### config.mk
export PLATFORM = asap7
export DESIGN_NAME = slink_channel_alloc_ctrl
export DESIGN_NICKNAME = d
export VERILOG_FILES = /design/src/rtl/slink_alloc_ctrl_pkg.sv /design/src/rtl/slink_channel_alloc_ctrl.sv
export SDC_FILE = /design/constraint.sdc
export NUM_CORES = 1
export LEC_CHECK = 0
export BUFFER_PORTS_ARGS = -buffer_cell BUFx2_ASAP7_75t_R
export CORE_UTILIZATION = 40
export CORNER = WC
export CTS_CLUSTER_DIAMETER = 20
export DETAILED_ROUTE_END_ITERATION = 7
export GPL_ROUTABILITY_DRIVEN = 1
export SLEW_MARGIN = 5
export SYNTH_ARGS = -nofsm -noshare
export SYNTH_HDL_FRONTEND = slang
export SYNTH_SLANG_ARGS = --single-unit
### constraint.sdc
# times in ps, capacitances in fF
create_clock -name clk_i -period 743 [get_ports clk_i]
set_input_delay 74.3 -clock clk_i [delete_from_list [all_inputs] [get_ports clk_i]]
set_output_delay 74.3 -clock clk_i [all_outputs]
set_load 5 [all_outputs]
### src/rtl/slink_alloc_ctrl_pkg.sv
// Shared types and helpers for the channel-allocator reconfiguration controller.
package slink_alloc_ctrl_pkg;

  typedef enum logic [1:0] {
    RUN   = 2'd0,
    HALT  = 2'd1,
    CLEAR = 2'd2,
    APPLY = 2'd3
  } state_e;

  // Widest mask the popcount helper accepts; callers zero-extend into it.
  localparam int unsigned MaxWidth = 256;

  function automatic int unsigned popcount(input logic [MaxWidth-1:0] vec,
                                           input int unsigned         width);
    int unsigned n;
    n = 0;
    for (int unsigned i = 0; i < MaxWidth; i++) begin
      if (i < width && vec[i]) n++;
    end
    return n;
  endfunction

endpackage

### src/rtl/slink_channel_alloc_ctrl.sv
// Sequences halt/drain/clear/apply for a channel-mask change on the spread/despread datapath.
// Optional perf counters are compiled in with `define SLINK_ALLOC_CTRL_PERF_EN.
module slink_channel_alloc_ctrl
  import slink_alloc_ctrl_pkg::*;
#(
  parameter int unsigned NumChannels  = 8,
  parameter int unsigned DrainTimeout = 256,
  parameter int unsigned CntWidth     = $clog2(DrainTimeout)
) (
  input  logic                           clk_i,
  input  logic                           rst_i,
  input  logic                           cfg_req_i,
  input  logic [NumChannels-1:0]         cfg_mask_i,
  output logic                           cfg_ack_o,
  output logic                           cfg_err_o,
  input  logic                           dp_busy_i,
  output logic                           dp_halt_o,
  output logic                           dp_clear_o,
  output logic [NumChannels-1:0]         active_mask_o,
  output logic [$clog2(NumChannels):0]   num_active_o,
  output logic                           drain_timeout_o
`ifdef SLINK_ALLOC_CTRL_PERF_EN
  ,
  output logic [31:0]                    perf_reconf_cnt_o,
  output logic [15:0]                    perf_timeout_cnt_o
`endif
);

  localparam int unsigned PopWidth = $clog2(NumChannels) + 1;

  state_e                 state;
  logic [NumChannels-1:0] pending_mask;
  logic [CntWidth-1:0]    drain_cnt;
  logic                   run_req;
  logic                   req_zero;
  logic                   req_same;
  logic                   forced_clear;

  // NOTE: every signal driven in always_comb gets a value on every path, so no latch is inferred.
  always_comb begin
    run_req      = (state == RUN) && cfg_req_i;
    req_zero     = (cfg_mask_i == '0);
    req_same     = (cfg_mask_i == active_mask_o);
    forced_clear = (state == HALT) && dp_busy_i &&
                   (drain_cnt == CntWidth'(DrainTimeout - 1));
  end

  // Zero and no-change requests are answered in the same RUN cycle; all else is decoded from state.
  assign cfg_ack_o  = (state == APPLY) || (run_req && (req_zero || req_same));
  assign cfg_err_o  = run_req && req_zero;
  assign dp_halt_o  = (state != RUN);
  assign dp_clear_o = (state == CLEAR);

  // NOTE: sequential state uses non-blocking assignments so every register samples pre-edge values.
  always_ff @(posedge clk_i) begin
    if (rst_i) begin
      state           <= RUN;
      pending_mask    <= '0;
      drain_cnt       <= '0;
      active_mask_o   <= '1;
      num_active_o    <= PopWidth'(NumChannels);
      drain_timeout_o <= 1'b0;
    end else begin
      unique case (state)
        RUN: begin
          if (run_req && !req_zero && !req_same) begin
            pending_mask    <= cfg_mask_i;
            drain_cnt       <= '0;
            drain_timeout_o <= 1'b0;
            state           <= HALT;
          end
        end
        HALT: begin
          drain_cnt <= drain_cnt + 1'b1;
          if (!dp_busy_i) begin
            state <= CLEAR;
          end else if (forced_clear) begin
            drain_timeout_o <= 1'b1;
            state           <= CLEAR;
          end
        end
        CLEAR: begin
          active_mask_o <= pending_mask;
          num_active_o  <= PopWidth'(popcount(MaxWidth'(pending_mask), NumChannels));
          state         <= APPLY;
        end
        APPLY: state <= RUN;
        default: state <= RUN;
      endcase
    end
  end

`ifdef SLINK_ALLOC_CTRL_PERF_EN
  // Saturating event counters; only reset clears them.
  always_ff @(posedge clk_i) begin
    if (rst_i) begin
      perf_reconf_cnt_o  <= '0;
      perf_timeout_cnt_o <= '0;
    end else begin
      if (state == APPLY && perf_reconf_cnt_o != '1)
        perf_reconf_cnt_o <= perf_reconf_cnt_o + 1'b1;
      if (forced_clear && perf_timeout_cnt_o != '1)
        perf_timeout_cnt_o <= perf_timeout_cnt_o + 1'b1;
    end
  end
`else
  // Performance counters not built.
`endif

endmodule

==> flow_summary.ini, run 1 <==
[logic_synthesis]
synth_fa_ha_area_share_pct = 1.95
seq_area_frac_synth_pct = 32.6
syn-num-nets = 223
synthSimpleGateAreaFrac_pct = 16.6
yosysMostFrequentCell = DFFHQNx1
yosys-top-cells-count = 31 x DFFHQNx1, 25 x INVx1, 21 x AO21x1, 19 x NAND2x1, 11 x OA211x2
synth_top_area_cell = DFFHQNx1
synth_compound_area_share_pct = 26.5
ys_warn_count = 1
synth-xor-area-share_pct = 8.16
synth-main-ff-cell = DFFHQNx1
syn_area_um2 = 27.7
async_reset_ff_share_pct = 0
ys_types = 36
ys_ff_latch = 31
avgSynthCellArea_um2 = 0.133
syn_inst = 209
synth_area_leaders = DFFHQNx1 33%, AO21x1 6.6%, NAND2x1 6.0%, XOR2x2 5.8%, OA211x2 4.6%
synth_comb_area_leader = compound AO/OA/AOI/OAI gates
synth_top_area_share_pct = 32.6

[route]
drt_wl_total_um = 477
firstDrtPassIters = 2
route.detailed.drc = 0
top_layer = M5
dr.first_iter.drc_count = 22
ant_nets = 0
wl_m3_um = 226
drt-vias-per-instance = 6.21
wl_per_cell_um = 1.68
vias = 1765
wl_m4_um = 29
m2_length_um = 211

[timing]
clock_skew_ps = 7.98
hold_violations = 0
rsz0062_at_grt = false
slew_violations = 0
worst_pin_slew_ps = 193
period_share_pct = 87.2
holdWs_ps = 48.5
finalCriticalPeriod_ps = 648
fin_ws_ps = 95.4
fmax_mhz = 1540
relSlewSlack_pct = 39.8
finalSetupTns_ps = 0
setup_viol = 0

[layout]
layout-drive-gt1-share_pct = 36.2
final_util_pct = 44.1
fin_cells = 284
area_delta_synth_final_pct = 6.63
fill_cells = 352
num_antenna_cells = 0
nets = 237

[cts]
cts_resized = 0
clockBufferDepth = 2
cts_tree = built
ctsHtreeMaxLevel = 2
clock_latency_ps = 74
clock-sinks = 31
cts_made_buffers = 5
clkSlewWorstSetupHoldPaths_ps = 48
cts-root-buf = BUFx2
postCtsSetupBuffers = 0
cts_hold_buf = 0

[power_and_ir_drop]
p_leak_nw = 327
powerDensity_nw_per_um2 = 3770
ir_worst_vdd_mv = 0.965

[setup_path]
start_kind = flip-flop
cp.required_ps = 793
max_stage_delay_ps = 112
crit_chain = XOR2x2, XNOR2x2, FAx1, NOR2x1, FAx1, BUFx3, OR3x1, INVx1, AO21x1, OR4x1, AOI21x1
worstSetupPathType = reg2reg
cp_slowest_cell = DFFHQNx1
crit_top_cell = FAx1
critPathMaxFanout = 6
cp-end-kind = flip-flop
critical_path_arrival_ps = 698

[global_route]
grt_pass1_wl_um = 774
track_usage_pct = 5.56
grt_remaining_overflow = 0
grt_pass1_vias = 1698
grt_max_degree = 23

[die]
fp.dieW_um = 10.3
die_area_um2 = 107
start_util_pct = 41.4
die_y_um = 10.3
num_rows = 30
core-area_um2 = 66.9
io_pins = 29

[hold_path]
hold_path.class = in2reg

[run]
drv_cap = 0

[run_status]
status = completed

[place]
dp.cells = 275
gp_congestion = 0.522
io_buffers = 28
dpl_worst_slack_ps = 37.4
place_hpwl_um = 348
## routing by layer
layer | vias to the layer above | global-route usage [%]
M7 | - | 0
M6 | 0 | 0
M1 | 721 | -
M2 | 980 | 12.8
M4 | 15 | 2.13
M5 | 0 | 1.40
M3 | 49 | 10.6
## registers in the layout, summed over array words and instances, names as in the netlist
register	flops
active_mask_o	8
drain_cnt	8
drain_timeout_o	1
num_active_o	4
pending_mask	8
state	2
## cell families (layout without fill, tap and decap cells)
kind of cell | after synthesis | in the layout
AOI/OAI and AO/OA | 63 | 63
xor gates and xnor gates | 14 | 14
adders and majority gates | 3 | 3
buffers and inverters | 49 | 64
DFF | 31 | 31
and+or+nand+nor | 49 | 49
## final timing paths
kind	from	end	slack, ps	depth (start not counted)
max	pending_mask[2]$_SDFFE_PP0P_	num_active_o[1]$_SDFFE_PP0P_	95	11
min reg2reg	num_active_o[2]$_SDFFE_PP0P_	num_active_o[2]$_SDFFE_PP0P_	98	2
min	cfg_mask_i[6]	pending_mask[6]$_SDFFE_PP0P_	48	2
max reg2reg	pending_mask[2]$_SDFFE_PP0P_	num_active_o[1]$_SDFFE_PP0P_	95	11
## final cells by class
class	count	area, um^2	share of cell area, %
tap	60	1.75	5.92
inverter	27	1.21	4.10
timing repair buffer	29	2.13	7.21
multi-input combinational	129	14.7	49.9
clock buffer	8	0.671	2.27
sequential	31	9.04	30.6
## layout by cell type (no fill, tap or decap)
cell type	instances
BUFx3	1
AO31x2	1
BUFx4f	2
OA21x2	8
AND2x2	2
OR2x2	2
NOR3x1	1
NOR2x2	1
MAJx2	1
NAND2x1	19
XNOR2x1	1
OAI22x1	2
FAx1	2
INVx1	25
OR3x1	9
AND3x1	3
NOR2x1	3
XOR2x2	10
AOI211x1	6
OA211x2	11
AO21x1	21
INVx2	2
AOI221x1	1
AO32x1	1
AOI21x1	10
XNOR2x2	3
DFFHQNx1	31
AND4x2	2
BUFx2	34
AO211x2	1
OAI21x1	1
OR4x1	6
OR5x1	1
## through the flow
step | cell area [um^2] | total power (W)
floorplan | 27.7 | 0.0000891
global placement | 28.8 | 0.0000887
detailed placement | 28.8 | 0.0000888
CTS | 29.5 | 0.000111
global route | 29.5 | 0.000115
finish | 29.5 | 0.000111
## power by group
part	switching [W]	internal (W)	leakage, nW	total (W)
clock	0.0000132	0.0000102	9.43	0.0000234
sequential	0.00000432	0.0000434	88.6	0.0000478
combinational	0.0000208	0.0000190	229	0.0000401
total	0.0000383	0.0000726	327	0.000111
## critical path, delay by kind of cell, from the launching register on
family                     cells  cell delay, ps
adders and majority gates      2             163
buffers and inverters          2              55
AOI/OAI and AO/OA              2              48
xor gates and xnor gates       2             120
DFF                            1             112
and+or+nand+nor                3             126
Power figures use the tool's default switching activity.
==> run 2: changes to the inputs <==
Settings changed: ABC_AREA set to 1.
==> run 2 against run 1 <==
  * Highest routed layer unchanged
  * Sequential cell count stayed put
  * Worst hold slack got worse by 11 ps
  * Synthesized cell count up 7.2%
  * Global-route usage up 0.28 points
  * Die area shrank 1.6%
  * Count of clock-buffer cells in the layout decreased by 2
  * Register-to-register slack worse by 6 ps
  * Clock power decreased by 21%
==> flow_summary.ini, run 2 <==
[setup_path]
worstSetupPathType = reg2reg
critical_path_arrival_ps = 704
cp.buffers_inverters = 3
cp_slowest_cell = FAx1
critical-path-top-delay-family = adder cells
start_kind = flip-flop
crit_chain = INVx1, OR3x1, AO21x1, FAx1, NOR2x1, FAx1, INVx1, AND4x1, INVx1, NAND2x1, NAND2x1, AOI21x1
cp-end-kind = flip-flop
rrSetupSlack_ps = 89
crit_top_cell = INVx1
cp.required_ps = 793
max_stage_delay_ps = 117
critPathMaxFanout = 3

[power_and_ir_drop]
ir_worst_vdd_mv = 0.706
power_frac_clock_pct = 17.7
internal-power_w = 0.0000672
p_leak_nw = 329
swShare_pct = 35.2
combPwrFrac_pct = 37.4
powerDensity_nw_per_um2 = 3400
power.switching_w = 0.0000366
p_seq_share_pct = 44.9

[logic_synthesis]
seq_area_frac_synth_pct = 33.3
ys_types = 24
synth_area_leaders = DFFHQNx1 33%, AOI21x1 11%, AO21x1 7.4%, NAND2x1 7.1%, INVx1 6.6%
synth_top_area_cell = DFFHQNx1
synth-main-ff-cell = DFFHQNx1
syn_inst = 224
yosysMostFrequentCell = INVx1
syn-num-nets = 238
ys_warn_count = 1
async_reset_ff_share_pct = 0
avgSynthCellArea_um2 = 0.121
syn_area_um2 = 27.1
ys_ff_latch = 31
synth_top_area_share_pct = 33.3
yosys-top-cells-count = 41 x INVx1, 31 x DFFHQNx1, 25 x AOI21x1, 23 x AO21x1, 22 x NAND2x1

[layout]
finalInstanceArea_um2 = 30.6
area_delta_synth_final_pct = 12.8
multiInputGateArea_um2 = 15.4
final_common_cell = INVx1
regArea_um2 = 9.04
nets = 267
largestRegisters = active_mask_o (8), drain_cnt (8), pending_mask (8)
layout_common_cells = 41 x INVx1, 35 x BUFx2, 31 x DFFHQNx1
num_antenna_cells = 0
layout-drive-gt1-share_pct = 25.0
fill_cells = 379

[timing]
clock_skew_ps = 6.51
finalSetupTns_ps = 0
holdWs_ps = 37.2
hold_violations = 0
rsz0062_at_grt = false
relSlewSlack_pct = 43.3
slew_violations = 0
worst_pin_slew_ps = 181
finalCriticalPeriod_ps = 654
fin_ws_ps = 89.3
fmax_mhz = 1530
period_share_pct = 88.0
setup_viol = 0

[place]
dpl_cell_area_um2 = 30.2
io_buffers = 28
place_hpwl_um = 351
dpl_worst_slack_ps = 97.3
gp_congestion = 0.530

[cts]
clkSlewWorstSetupHoldPaths_ps = 44
cts_tree = built
clock_latency_ps = 74
cts_made_buffers = 5
cts_hold_buf = 0
clockBufferDepth = 2
ctsHtreeMaxLevel = 2
postCtsSetupBuffers = 0
cts-root-buf = BUFx2
cts_resized = 0
clock-sinks = 31

[route]
dr.first_iter.drc_count = 22
wl_per_cell_um = 1.42
firstDrtPassIters = 2
drt-vias-per-instance = 5.63
vias = 1756
ant_nets = 0
route.detailed.drc = 0
drt_wl_total_um = 443

[die]
die_area_um2 = 105
num_rows = 30
die_y_um = 10.2
fp.dieW_um = 10.2
start_util_pct = 40.8
io_pins = 29
core-area_um2 = 66.5

[global_route]
track_usage_pct = 5.83
grt_max_degree = 18
grt-busiest-layer = M2
grt_pass1_wl_um = 759
grt_pass1_vias = 1696
grt_util_m3_pct = 10.8
use_m2_pct = 13.3
m4_usage_pct = 2.52
grt_remaining_overflow = 0

[run_status]
status = completed

[hold_path]
hold_path.class = in2reg

[run]
drv_cap = 0
-- run 2: layer usage --
layer / vias up / wire [um]
M7: - / 0
M6: 0 / 0
M5: 0 / 15
M4: 18 / 34
M3: 55 / 202
M2: 930 / 191
M1: 753 / -
-- run 2: kinds of logic (layout without fill, tap and decap cells) --
| logic type | Yosys count | after routing | synth area share (%) |
|---|---|---|---|
| AOI/OAI and AO/OA | 72 | 72 | 28.0 |
| xor gates and xnor gates | 12 | 12 | 7.36 |
| adders and majority gates | 3 | 3 | 1.99 |
| buffers and inverters | 49 | 77 | 9.89 |
| DFF | 31 | 31 | 33.3 |
| and+or+nand+nor | 57 | 57 | 19.5 |
-- run 2: area by class of cell --
type	count	area share (%)
multi-input combinational	144	50.4
inverter	42	6.05
tap	60	5.72
clock buffer	6	1.43
sequential	31	29.5
timing repair buffer	29	6.91
-- run 2: through the flow --
step / total power [W] / util (%) / cells
floorplan: 0.0000829 / - / 224
global placement: 0.0000877 / 45.4 / 306
detailed placement: 0.0000878 / 45.4 / 306
CTS: 0.000105 / 46.0 / 312
global route: 0.000109 / 46.0 / 312
finish: 0.000104 / 46.0 / 312
-- run 2: worst paths after layout --
path	endpoint	cells past startpoint	startpoint
worst max-delay path	num_active_o[2]$_SDFFE_PP0P_	12	pending_mask[1]$_SDFFE_PP0P_
worst min-delay path	pending_mask[7]$_SDFFE_PP0P_	2	cfg_mask_i[7]
worst max register to register	num_active_o[2]$_SDFFE_PP0P_	12	pending_mask[1]$_SDFFE_PP0P_
worst min register to register	num_active_o[2]$_SDFFE_PP0P_	2	num_active_o[2]$_SDFFE_PP0P_
-- run 2: power by group through the flow --
stage	clock (W)	sequential [W]	combinational (W)
floorplan	0	0.0000481	0.0000348
global placement	0	0.0000484	0.0000393
detailed placement	0	0.0000484	0.0000394
CTS	0.0000191	0.0000468	0.0000395
global route	0.0000204	0.0000470	0.0000412
finish	0.0000184	0.0000467	0.0000390
